File: config.mk
export PLATFORM = asap7
export DESIGN_NAME = bank_group_ctrl
export DESIGN_NICKNAME = d
export VERILOG_FILES = /design/src/rtl/bank_group_ctrl.sv
export SDC_FILE = /design/constraint.sdc
export NUM_CORES = 1
export LEC_CHECK = 0
export BUFFER_PORTS_ARGS = -buffer_cell BUFx4_ASAP7_75t_R
export CAP_MARGIN = 10
export CORE_UTILIZATION = 59
export CORNER = WC
export CTS_BUF_LIST = BUFx4_ASAP7_75t_R
export DETAILED_ROUTE_END_ITERATION = 7
export PLACE_DENSITY = 0.84
export REMOVE_ABC_BUFFERS = 1
export SLEW_MARGIN = 20
export SYNTH_ARGS = -nofsm -noshare
export SYNTH_HDL_FRONTEND = slang
export SYNTH_SLANG_ARGS = --single-unit
File: constraint.sdc
# times in ps, capacitances in fF
create_clock -name clk -period 710 [get_ports clk]
set_input_delay 35.5 -clock clk [delete_from_list [all_inputs] [get_ports clk]]
set_output_delay 35.5 -clock clk [all_outputs]
set_load 0.5 [all_outputs]
File: src/rtl/bank_group_ctrl.sv
// Bank-group controller: per-bank ACT/PRE/REF state machines with group tCCD_L/tRRD_L spacing.
// Define BG_PERF_CNT_EN to enable the act_count/rdwr_count performance counters.
module bank_group_ctrl #(
  parameter int ADDRWIDTH     = 17,
  parameter int COLS          = 1024,
  parameter int CADDRWIDTH    = $clog2(COLS),
  parameter int BANKSPERGROUP = 4,
  parameter int BAWIDTH       = $clog2(BANKSPERGROUP),
  parameter int TRCD          = 4,
  parameter int TRAS          = 10,
  parameter int TRP           = 4,
  parameter int TRFC          = 20,
  parameter int TCCD_L        = 2,
  parameter int TRRD_L        = 2,
  parameter int CNTW          = 6
) (
  input  logic                       clk,
  input  logic                       reset_n,
  input  logic                       halt,
  input  logic                       cmd_valid,
  input  logic [2:0]                 cmd,
  input  logic [BAWIDTH-1:0]         ba,
  input  logic [ADDRWIDTH-1:0]       row,
  input  logic [CADDRWIDTH-1:0]      column,
  output logic                       cmd_accept,
  output logic                       cmd_err,
  output logic [3*BANKSPERGROUP-1:0] bank_state,
  output logic [ADDRWIDTH-1:0]       open_row,
  output logic                       rd_stb,
  output logic                       wr_stb,
  output logic [BAWIDTH-1:0]         rw_bank,
  output logic [ADDRWIDTH-1:0]       rw_row,
  output logic [CADDRWIDTH-1:0]      rw_col,
  output logic [31:0]                act_count,
  output logic [31:0]                rdwr_count
);

  typedef enum logic [2:0] {
    ST_IDLE   = 3'd0,
    ST_ACTING = 3'd1,
    ST_OPEN   = 3'd2,
    ST_PRECH  = 3'd3,
    ST_REFR   = 3'd4
  } bstate_t;

  localparam logic [2:0] OP_NOP  = 3'd0;
  localparam logic [2:0] OP_ACT  = 3'd1;
  localparam logic [2:0] OP_RD   = 3'd2;
  localparam logic [2:0] OP_WR   = 3'd3;
  localparam logic [2:0] OP_PRE  = 3'd4;
  localparam logic [2:0] OP_PREA = 3'd5;
  localparam logic [2:0] OP_REF  = 3'd6;

  localparam logic [CNTW-1:0] TRCD_LD = CNTW'((TRCD   > 1) ? TRCD   - 1 : 0);
  localparam logic [CNTW-1:0] TRAS_LD = CNTW'((TRAS   > 1) ? TRAS   - 1 : 0);
  localparam logic [CNTW-1:0] TRP_LD  = CNTW'((TRP    > 1) ? TRP    - 1 : 0);
  localparam logic [CNTW-1:0] TRFC_LD = CNTW'((TRFC   > 1) ? TRFC   - 1 : 0);
  localparam logic [CNTW-1:0] TCCD_LD = CNTW'((TCCD_L > 1) ? TCCD_L - 1 : 0);
  localparam logic [CNTW-1:0] TRRD_LD = CNTW'((TRRD_L > 1) ? TRRD_L - 1 : 0);

  function automatic logic [CNTW-1:0] dec_sat(input logic [CNTW-1:0] v);
    return (v == '0) ? v : v - CNTW'(1);
  endfunction

  bstate_t                st_q     [BANKSPERGROUP];
  bstate_t                st_d     [BANKSPERGROUP];
  logic [CNTW-1:0]        tcnt_q   [BANKSPERGROUP];
  logic [CNTW-1:0]        tcnt_d   [BANKSPERGROUP];
  logic [CNTW-1:0]        rascnt_q [BANKSPERGROUP];
  logic [CNTW-1:0]        rascnt_d [BANKSPERGROUP];
  logic [ADDRWIDTH-1:0]   row_q    [BANKSPERGROUP];
  logic [CNTW-1:0]        ccd_q, ccd_d, rrd_q, rrd_d;
  bstate_t                sel_st;
  logic                   legal, cmd_active, all_idle, prea_ok;
  logic                   rd_stb_p1, wr_stb_p1;
  logic [BAWIDTH-1:0]     rw_bank_p1;
  logic [ADDRWIDTH-1:0]   rw_row_p1;
  logic [CADDRWIDTH-1:0]  rw_col_p1;

  always_comb begin
    sel_st   = st_q[ba];
    all_idle = 1'b1;
    prea_ok  = 1'b1;
    for (int i = 0; i < BANKSPERGROUP; i++) begin
      if (st_q[i] != ST_IDLE) all_idle = 1'b0;
      if (st_q[i] == ST_OPEN && rascnt_q[i] != '0) prea_ok = 1'b0;
    end
    legal = 1'b0;
    case (cmd)
      OP_ACT:       legal = (sel_st == ST_IDLE) && (rrd_q == '0);
      OP_RD, OP_WR: legal = (sel_st == ST_OPEN) && (ccd_q == '0);
      OP_PRE:       legal = (sel_st == ST_IDLE) ||
                            ((sel_st == ST_OPEN) && (rascnt_q[ba] == '0));
      OP_PREA:      legal = prea_ok;
      OP_REF:       legal = all_idle;
      default:      legal = 1'b0;
    endcase
    cmd_active = cmd_valid && !halt && (cmd != OP_NOP);
    cmd_accept = cmd_active && legal;
    cmd_err    = cmd_active && !legal;
    open_row   = (sel_st == ST_OPEN) ? row_q[ba] : '0;
  end

  // Next state: timers expire one cycle early so the new state is visible at N+tX.
  always_comb begin
    st_d     = st_q;
    tcnt_d   = tcnt_q;
    rascnt_d = rascnt_q;
    ccd_d    = ccd_q;
    rrd_d    = rrd_q;
    if (!halt) begin
      ccd_d = dec_sat(ccd_q);
      rrd_d = dec_sat(rrd_q);
      for (int i = 0; i < BANKSPERGROUP; i++) begin
        tcnt_d[i] = dec_sat(tcnt_q[i]);
        case (st_q[i])
          ST_ACTING: begin
            rascnt_d[i] = dec_sat(rascnt_q[i]);
            if (tcnt_q[i] <= CNTW'(1)) st_d[i] = ST_OPEN;
          end
          ST_OPEN:  rascnt_d[i] = dec_sat(rascnt_q[i]);
          ST_PRECH,
          ST_REFR:  if (tcnt_q[i] <= CNTW'(1)) st_d[i] = ST_IDLE;
          default:  ;
        endcase
      end
    end
    if (cmd_accept) begin
      case (cmd)
        OP_ACT: begin
          st_d[ba]     = ST_ACTING;
          tcnt_d[ba]   = TRCD_LD;
          rascnt_d[ba] = TRAS_LD;
          rrd_d        = TRRD_LD;
        end
        OP_RD, OP_WR: ccd_d = TCCD_LD;
        OP_PRE: begin
          if (sel_st == ST_OPEN) begin
            st_d[ba]   = ST_PRECH;
            tcnt_d[ba] = TRP_LD;
          end
        end
        OP_PREA: begin
          for (int i = 0; i < BANKSPERGROUP; i++) begin
            if (st_q[i] == ST_OPEN) begin
              st_d[i]   = ST_PRECH;
              tcnt_d[i] = TRP_LD;
            end
          end
        end
        OP_REF: begin
          for (int i = 0; i < BANKSPERGROUP; i++) begin
            st_d[i]   = ST_REFR;
            tcnt_d[i] = TRFC_LD;
          end
        end
        default: ;
      endcase
    end
  end

  always_ff @(posedge clk) begin
    if (!reset_n) begin
      for (int i = 0; i < BANKSPERGROUP; i++) begin
        st_q[i]     <= ST_IDLE;
        tcnt_q[i]   <= '0;
        rascnt_q[i] <= '0;
      end
      ccd_q <= '0;
      rrd_q <= '0;
    end else begin
      st_q     <= st_d;
      tcnt_q   <= tcnt_d;
      rascnt_q <= rascnt_d;
      ccd_q    <= ccd_d;
      rrd_q    <= rrd_d;
    end
  end

  always_ff @(posedge clk) begin
    if (cmd_accept && cmd == OP_ACT) row_q[ba] <= row;
  end

  // Stage p1: strobe register toward the bank data-path model.
  always_ff @(posedge clk) begin
    if (!reset_n) begin
      rd_stb_p1  <= 1'b0;
      wr_stb_p1  <= 1'b0;
      rw_bank_p1 <= '0;
      rw_row_p1  <= '0;
      rw_col_p1  <= '0;
    end else begin
      rd_stb_p1 <= cmd_accept && (cmd == OP_RD);
      wr_stb_p1 <= cmd_accept && (cmd == OP_WR);
      if (cmd_accept && (cmd == OP_RD || cmd == OP_WR)) begin
        rw_bank_p1 <= ba;
        rw_row_p1  <= row_q[ba];
        rw_col_p1  <= column;
      end
    end
  end

  assign rd_stb  = rd_stb_p1;
  assign wr_stb  = wr_stb_p1;
  assign rw_bank = rw_bank_p1;
  assign rw_row  = rw_row_p1;
  assign rw_col  = rw_col_p1;

  always_comb begin
    bank_state = '0;
    for (int i = 0; i < BANKSPERGROUP; i++) bank_state[3*i +: 3] = st_q[i];
  end

`ifdef BG_PERF_CNT_EN
  logic [31:0] act_cnt_q, rdwr_cnt_q;

  always_ff @(posedge clk) begin
    if (!reset_n) begin
      act_cnt_q  <= '0;
      rdwr_cnt_q <= '0;
    end else if (cmd_accept) begin
      if (cmd == OP_ACT)                  act_cnt_q  <= act_cnt_q + 32'd1;
      if (cmd == OP_RD || cmd == OP_WR)   rdwr_cnt_q <= rdwr_cnt_q + 32'd1;
    end
  end

  assign act_count  = act_cnt_q;
  assign rdwr_count = rdwr_cnt_q;
`else
  assign act_count  = '0;
  assign rdwr_count = '0;
`endif

endmodule
After elaboration in Yosys (flattened, before gate mapping)
Memory sizes are Yosys's and may differ from the RTL's.
Index checks and enable logic that the tools add are counted.
{"block": "word_totals", "elab_cells": 195, "memories": 1, "out_inout_bits": 126, "regBits": 103, "ram_bits": 68, "mem_bits_ro": 0, "inputBits": 36, "latch_bits": 0}
{"memory": "row_q", "depth": 4, "width": 17, "rd": 1, "rd_ports_with_merged_regs": 0, "write_ports": 1, "line": "71", "source": "logic [ADDRWIDTH-1:0] row_q [BANKSPERGROUP];"}
{"block": "classes", "n_shift": 0, "div_mod_pow": 0, "n_mux": 73, "eq_ne": 23, "add_sub_neg": 10, "n_reduce_logical": 50, "magnitude_cmp": 6, "n_mul": 0, "bitwise": 13}
{"cell": "two-way mux 6 bit", "n": 27}
{"cell": "two-way mux 24 bit", "n": 6}
{"cell": "case mux 24 bit (4 select lines)", "n": 1}
{"cell": "logical NOT 6 bit", "n": 11}
{"cell": "subtractor 6 x 1 -> 6 bit, second input constant", "n": 10}
{"cell": "case mux 12 bit (4 select lines)", "n": 1}
{"cell": "two-way mux 3 bit", "n": 15}
{"cell": "two-way mux 12 bit", "n": 3}
{"cell": "== test 3 x 2 -> 1 bit, second input constant", "n": 11}
{"cell": "AND 16 bit", "n": 2}
{"cell": "inverter 16 bit", "n": 2}
{"cell": "<= comparator 6 x 1 -> 1 bit, second input constant", "n": 4}
{"cell": "bitwise OR 8 bit", "n": 3}
{"cell": "case mux 3 bit (2 select lines)", "n": 4}
{"cell": "nonzero test 6 bit", "n": 4}
{"cell": "== test 3 bit, second input constant", "n": 7}
{"cell": "OR reduction 2 bit", "n": 9}
{"cell": "two-way mux 17 bit", "n": 1}
{"cell": "logical AND 1 bit", "n": 16}
{"cell": "== test 3 x 1 -> 1 bit, second input constant", "n": 5}
{"cell": "nonzero test 3 bit", "n": 5}
{"cell": "binary-select mux 6 bit (select 2 bit)", "n": 1}
{"cell": "demux 6 bit (select 2 bit)", "n": 1}
{"cell": "two-way mux 1 bit", "n": 10}
{"cell": "14 further kinds", "n": 16}

Logic depth before layout (Yosys ltp)
Gate-level depths: netlist of run 1.
{"block": "depth", "word_depth": 12, "depth_mapped": 13}

Worst setup path before layout of run 1
No wires, ideal clock.
{"block": "synth_timing", "path_kind": "reg2reg", "startpoint": "register rrd_q[4]", "endpoint": "memory row_q[2][10]", "arrival_time_ps": 481.7, "path_stages_with_launch": 11, "slack_ps": 200.0, "n_path_buf": 3, "required_time_ps": 681.7, "synth_period_minus_slack_ps": 510.0, "path_cell_list": "DFFHQNx1 AND4x1 NAND3x1 OR4x1 AO21x1 AO31x2 BUFx6f BUFx4f BUFx6f OAI21x1 OA21x2"}
{"block": "synth_via", "elab_chain_len": 7}
{"element": "start: declaration", "line": "72", "source": "logic [CNTW-1:0] ccd_q, ccd_d, rrd_q, rrd_d;"}
{"element": "start signal: assignment", "line": "176", "source": "rrd_q <= rrd_d;"}
{"element": "logical NOT 6 bit", "line": "90", "source": "OP_ACT: legal = (sel_st == ST_IDLE) && (rrd_q == '0);"}
{"element": "logical AND 1 bit", "line": "90"}
{"element": "case mux 1 bit (5 select lines)", "line": "89", "source": "case (cmd)"}
{"element": "logical AND 1 bit", "line": "99", "source": "cmd_accept = cmd_active && legal;"}
{"element": "logical AND 1 bit", "line": "181", "source": "if (cmd_accept && cmd == OP_ACT) row_q[ba] <= row;"}
{"element": "two-way mux 1 bit", "line": "181"}
{"element": "two-way mux 1 bit (not written as such)", "line": "181"}
{"element": "end: declaration", "line": "71"}
No other way between the ends.

Worst setup path in the final report of run 1
{"block": "layout_timing", "startpoint": "register rascnt_q[10] (netlist name)", "endpoint": "output cmd_accept"}
{"block": "layout_via", "elab_chain_len": 8, "elab_cells_between_ends": 12}
{"element": "start: declaration", "line": "69", "source": "logic [CNTW-1:0] rascnt_q [BANKSPERGROUP];"}
{"element": "start signal: assignment", "line": "174", "source": "rascnt_q <= rascnt_d;"}
{"element": "binary-select mux 6 bit (select 2 bit)", "line": "93", "source": "((sel_st == ST_OPEN) && (rascnt_q[ba] == '0));"}
{"element": "two-way mux 6 bit (not written as such) (2 in series)", "line": "93"}
{"element": "logical NOT 6 bit", "line": "93"}
{"element": "logical AND 1 bit", "line": "93"}
{"element": "logical OR 1 bit", "line": "92", "source": "OP_PRE: legal = (sel_st == ST_IDLE) ||"}
{"element": "case mux 1 bit (5 select lines) *", "line": "89"}
{"element": "logical AND 1 bit *", "line": "99"}
{"element": "end: declaration", "line": "25", "source": "output logic cmd_accept,"}
Every way passes the cells marked *; elsewhere a longest branch is shown, timed or not. The select of a mux whose other input is x is not followed.

==> run metrics, run 1 <==
Yosys top cell area share=0.368; IO Pins=~160; share of layout cells above drive strength 1=0.334; H-tree Lvls=4; Total Nets Final=between 1000 and 1500; largest net degree at the start of global routing=just over 60; crit path max fanout=38; Die Width=roughly 17 µm; placed inst area=roughly 140 µm²; Filler Cell Count=around 1100; Core Area=roughly 220 µm²; Rel. slew slack=0.378; Compound-Gate Fraction of Synth Area=0.238; DR vias/cell=between 7 and 8; antenna cells=0; gate count of the mapped netlist=between 1000 and 1500; Simple-Gate Fraction of Synth Area=0.225; synthesized area per cell=around 0.12 µm²; Starting DRT DRC Count=~200; DR WL/cell=roughly 2.1 µm; run status=complete, no violations; # port buffers=97; Syn. warnings=1; Worst Path Required=between 600 and 700 ps; worst-case clock buffer depth=2; Cell Pwr Density=about 3300 nW/µm²; Yosys top cell by area=DFFHQNx1; Final GP Congestion=~0.55; total clock sinks=about 170; most numerous cell in the Yosys netlist=DFFHQNx1; area share of xor/xnor cells in the synthesized design=0.0237; Total GRT Usage=0.115; Clock Latency Late Sink=~120 ps; Root Buffer=BUFx4; top cells by area, synth=DFFHQNx1 37%, AO21x1 9.2%, BUFx2 7.8%; main flop type after synthesis=DFFHQNx1; RSZ-0062 raised after global routing=false; global-route wire length before repair=roughly 4500 µm; Crit Path Category=reg -> out; cell area after layout=approximately 150 µm²; Area Overhead vs Synth=10.3%; worst vdd ir=approximately 1400 µV; sequential share of the synthesized area=0.368; startpoint types=flop; Tcrit/Tclk final=0.951; post-synthesis adder-cell area fraction=0; Die ar.=294 µm²; Final ANT Viol Nets=0; reg-to-reg setup timing slack=roughly 48 ps; area of the multi-input gates=about 66 µm²; final setup vio count=0; synth unique cells=35; max-cap violations=0; DRC errors left=0; via count=10200; worst-margin pin slew=199 ps; Clock Pin Slew Worst Setup and Hold Paths=~47 ps; WHS=7.70 ps; type of destination of the critical path=output port; Starting Density=0.604; TritonCTS clock tree=done; Design Power=just under 500 µW; post-synthesis register bit count=171; vias in the first global route=between 9000 and 10000; ys async rst share=0; largest family of logic cells by synthesized area=compound AO/OA/AOI/OAI gates; Synth Cell Area=roughly 140 µm²; Leakage Power=2060 nW; total gr overflow=0; final setup TNS=0 ps; Worst EP arrival=roughly 640 ps; Worst Skew=approximately 11 ps; Inserted Clock Buffers=17; Rows=55; Storage cell area=approximately 50 µm²; minimum clock period=around 670 ps; Synth top cells by count=171 x DFFHQNx1, 146 x BUFx2, 143 x AO21x1, 125 x INVx1, 87 x AND3x1; HP Class=in -> reg; die height=about 17 µm; Slew Viols, Final=0; Detail Placement HPWL=~1900 µm; drt first pass iters=4; Hold Vio Cnt, Final=0; fmax=between 1000 and 1500 MHz; WL final=roughly 2800 µm
[critical path, cell delays in order (launching register included)]
cell and delay, ps:
DFFHQNx1 113, AND4x1 65, AO32x1 47, NOR2x1 18, OR4x1 68, AO31x2 39, INVx4 53, BUFx6f 65
BUFx4 46
[final cells by class]
type	instances	share of cell area
well taps	110	0.0214
clock inverters	15	0.0235
tie cells	64	0.0187
flip-flops and latches	171	0.333
repair buffers	185	0.111
clock buffers	17	0.0116
multi-input cells	661	0.441
inverters	131	0.0393
[cell usage in the layout, fill, tap and decap left out, drive strengths merged]
cell       n
AND2      52
AND3      87
AND4      62
AND5       2
AO21     143
AO211      5
AO22       2
AO221      1
AO31       1
AO32       8
AOI21     11
AOI211     5
AOI22      1
BUF      202
CKINVDC    9
DFFHQN   171
INV      137
NAND2     48
NAND3      4
NOR2      48
OA21      47
OA211     62
OA222      1
OAI21     21
OR2        5
OR3       17
OR4        5
OR5        3
TIELO     64
XNOR2     15
XOR2       5
[through the flow]
stage | util | setup slack (ps) | std cells
final | 0.666 | 35.1 | 1354
after detailed placement | 0.619 | 62.7 | 1249
after CTS | 0.663 | 1.83 | 1345
after global placement | 0.618 | 65.2 | 1247
after global routing | 0.666 | 9.24 | 1354
after floorplan | - | -102 | 1027
[power breakdown]
group / switching [mW] / leakage [nW] / internal (mW) / total, mW
combinational: 0.0465 / 1550 / 0.0506 / 0.0986
clock: 0.0953 / 60.3 / 0.0476 / 0.143
sequential: 0.00913 / 450 / 0.244 / 0.254
total: 0.151 / 2060 / 0.342 / 0.495
[worst paths after layout]
kind                       from       endpoint  cells past startpoint
setup reg to reg  bank_state[9]   row_q[0][11]                      9
setup / recovery   rascnt_q[10]     cmd_accept                      8
hold reg to reg        ccd_q[5]       ccd_q[5]                      1
hold / removal          reset_n  bank_state[0]                      2
[cell families after synthesis]
group | count (synthesis)
AND/OR/NAND/NOR | 333
buffers and inverters | 309
AO/OA/AOI/OAI | 308
flip-flops | 171
XOR/XNOR | 20
other | 1
[what timing repair did]
action	4_1_cts	5_1_grt
hold buffers	64	9
hold endpoints to repair	85	25
setup buffers	0	0
gates resized for setup	0	2
setup endpoints to repair	0	1
[state kept, by name (all words and copies together) (netlist names)]
register	cells
rw_row	17
ccd_q	6
rrd_q	6
row_q	68
tcnt_q	24
bank_state	12
rascnt_q	24
wr_stb	1
rd_stb	1
rw_bank	2
rw_col	10
[routing by layer]
layer | vias up | GRT usage | wire length [µm]
M6 | 0 | 0 | 0
M2 | 5317 | 0.265 | 994
M3 | 835 | 0.234 | 1380
M7 | - | 0 | 0
M5 | 0 | 0.0307 | 90
M4 | 140 | 0.0286 | 349
M1 | 3903 | - | -
Note: power is estimated with default switching activity, not from simulation.
==> run 2: changes to the inputs <==
Settings changed: BUFFER_PORTS_ARGS -buffer_cell BUFx4_ASAP7_75t_R to not set, CELL_PAD_IN_SITES_DETAIL_PLACEMENT set to 0, CELL_PAD_IN_SITES_GLOBAL_PLACEMENT set to 1, CORE_UTILIZATION 59 to 50, DONT_BUFFER_PORTS set to 1, PLACE_DENSITY 0.84 to not set, PLACE_DENSITY_LB_ADDON set to 0.1.
==> run 2 against run 1 <==
  * Combinational power fell by 5.9%
  * First-iteration DRC count fell by 27%
  * Clock skew rose by 1.6 ps
  * Count of clock-buffer cells in the layout did not move
  * Largest cell class unchanged
==> run metrics, run 2 (synthesized netlist as in run 1, its figures left out) <==
Worst path slowest cell=DFFHQNx1; total clock sinks=171 (unchanged); Total Nets Final=1224 (-3.4%); Clock Pin Slew Worst Setup and Hold Paths=46 ps (about the same); Root Buffer=BUFx4; Inserted Clock Buffers=17 (unchanged); total gr overflow=0 (unchanged); crit path max fanout=37 (-2.6%); final setup vio count=0 (unchanged); startpoint types=flop; WHS Path Cells=4 (+2); Worst Skew=12.5 ps (+1.57 ps); fmax=1540 MHz (+4.0%); run status=complete, no violations; final worst setup slack=61.3 ps (+26.2 ps); largest net degree at the start of global routing=95 (+56%); RR Endpoint=row_q[2][14]; Area Overhead vs Synth=5.91%; Tcrit/Tclk final=0.914 (-0.0369); reg2reg start=bank_state[11]; TritonCTS clock tree=done; Total GRT Usage=0.106 (-0.00840); vias in the first global route=8789 (-4.9%); Die Width=18.5 µm (+7.6%); worst-case clock buffer depth=2 (unchanged); die height=18.5 µm (+7.6%); Reg2Reg Depth=9 (unchanged); Filler Cell Count=1459 (+28%); Setup Buffers After CTS=0 (unchanged); drt first pass iters=4 (unchanged); Hold Vio Cnt, Final=0 (unchanged); Slew Viols, Final=0 (unchanged); Leakage Power=1820 nW (-11%); Starting Density=0.510 (-0.0940); reg-to-reg setup timing slack=81 ps (+33 ps); most used cells in the layout excluding fill and tap cells=171 x DFFHQNx1, 143 x AO21x1, 137 x BUFx2; DRC errors left=0 (unchanged); WHS=6.25 ps (-1.45 ps); WL final=3090 µm (+9.9%); max-cap violations=0 (unchanged); DR WL/cell=2.34 µm (+13%); type of destination of the critical path=output port; Rows=60 (+9.1%); M3 WL=1410 µm (+1.9%); commonest non-fill, non-tap cell in the layout=DFFHQNx1; Detail Placement HPWL=1890 µm (+1.7%); # port buffers=0 (-100%); Cell Pwr Density=3420 nW/µm² (+3.4%); worst vdd ir=2060 µV (+52%); Design Power=492 µW (-0.74%); H-tree Lvls=4 (unchanged); Final ANT Viol Nets=0 (unchanged); largest reg by FF count=row_q; placed inst area=129 µm² (-7.1%); Final GP Congestion=0.545 (-0.71%); Starting DRT DRC Count=142 (-27%); HP Class=in -> reg; Worst EP arrival=613 ps (-26 ps); antenna cells=0 (unchanged); IO Pins=162 (unchanged); share of layout cells above drive strength 1=0.311 (-0.0238); RSZ-0062 raised after global routing=false; Rel. slew slack=0.296 (-0.0814); Crit Path Category=reg -> out; top flop regs=row_q (68), rascnt_q (24), tcnt_q (24); Worst Path Required=675 ps (about the same); Clock Latency Late Sink=119 ps (about the same); max reg flops=68 (unchanged); DR WL M4=334 µm (-4.3%); WHS Endpoint=row_q[2][10]; CP cell instances=AND4x1, NAND3x1, OR4x1, AO21x1, AO31x2, INVx3, BUFx3; Worst Min Path Start=row[10]; Die ar.=341 µm² (+16%); worst-margin pin slew=225 ps (+26.0 ps); global-route wire length before repair=4670 µm (+4.0%); max incr delay on CP=114 ps (about the same); minimum clock period=649 ps (-26.2 ps); cell area after layout=144 µm² (-4.0%); DRT M2 WL=1270 µm (+28%); DR vias/cell=7.44 (-1.1%); Core Area=266 µm² (+18%); worst slack, placed=106 ps (+43.5 ps); via count=9834 (-3.5%)
==> run 2: worst max-delay path by stage <==
stage	start	cells after the start	slack [ps]	end
after floorplan	bank_state[4]	8	-102	rw_bank[0]
final	rrd_q[4]	7	61	cmd_accept
after global routing	rascnt_q[10]	7	38	cmd_accept
after CTS	rascnt_q[10]	7	65	cmd_accept
after detailed placement	bank_state[11]	9	106	rascnt_q[14]
after global placement	bank_state[11]	9	113	rascnt_q[14]
==> run 2: repair_timing <==
action | CTS | global route
endpoints found under the hold margin | 169 | 8
hold buffers | 120 | 6
endpoints found under the setup margin | 0 | 0
==> run 2: area by class of cell <==
| type | count | area (µm²) | share of cell area |
|---|---|---|---|
| multi-input cells | 661 | 66.0 | 0.459 |
| flip-flops and latches | 171 | 49.9 | 0.347 |
| repair buffers | 142 | 10.5 | 0.0732 |
| inverters | 131 | 5.86 | 0.0408 |
| well taps | 120 | 3.50 | 0.0244 |
| clock inverters | 15 | 3.40 | 0.0237 |
| tie cells | 64 | 2.80 | 0.0195 |
| clock buffers | 17 | 1.74 | 0.0121 |
==> run 2: per-layer routing <==
metal | share of wire | GRT usage | vias up
M1 | - | - | 3817
M2 | 0.41 | 0.262 | 5360
M3 | 0.45 | 0.205 | 579
M4 | 0.11 | 0.0342 | 78
M5 | 0.025 | 0.0205 | 0
M6 | 0 | 0 | 0
M7 | 0 | 0 | -
==> run 2: worst max-delay path: cells and delay by family (launching register included) <==
kind            cells  cell delay [ps]
flops               1              114
compound gates      2               87
buf+inv             2              130
simple gates        3              153
==> run 2: stage by stage <==
step | util | setup TNS (ps) | std cells
after floorplan | - | -4352 | 1027
after global placement | 0.486 | 0 | 1163
after detailed placement | 0.486 | 0 | 1163
after CTS | 0.538 | 0 | 1315
after global routing | 0.540 | 0 | 1321
final | 0.540 | 0 | 1321
==> run 2: power by group <==
part	internal [mW]	total [mW]	switching (mW)
registers	0.244	0.254	0.00885
logic	0.0470	0.0928	0.0445
clock network	0.0477	0.145	0.0976
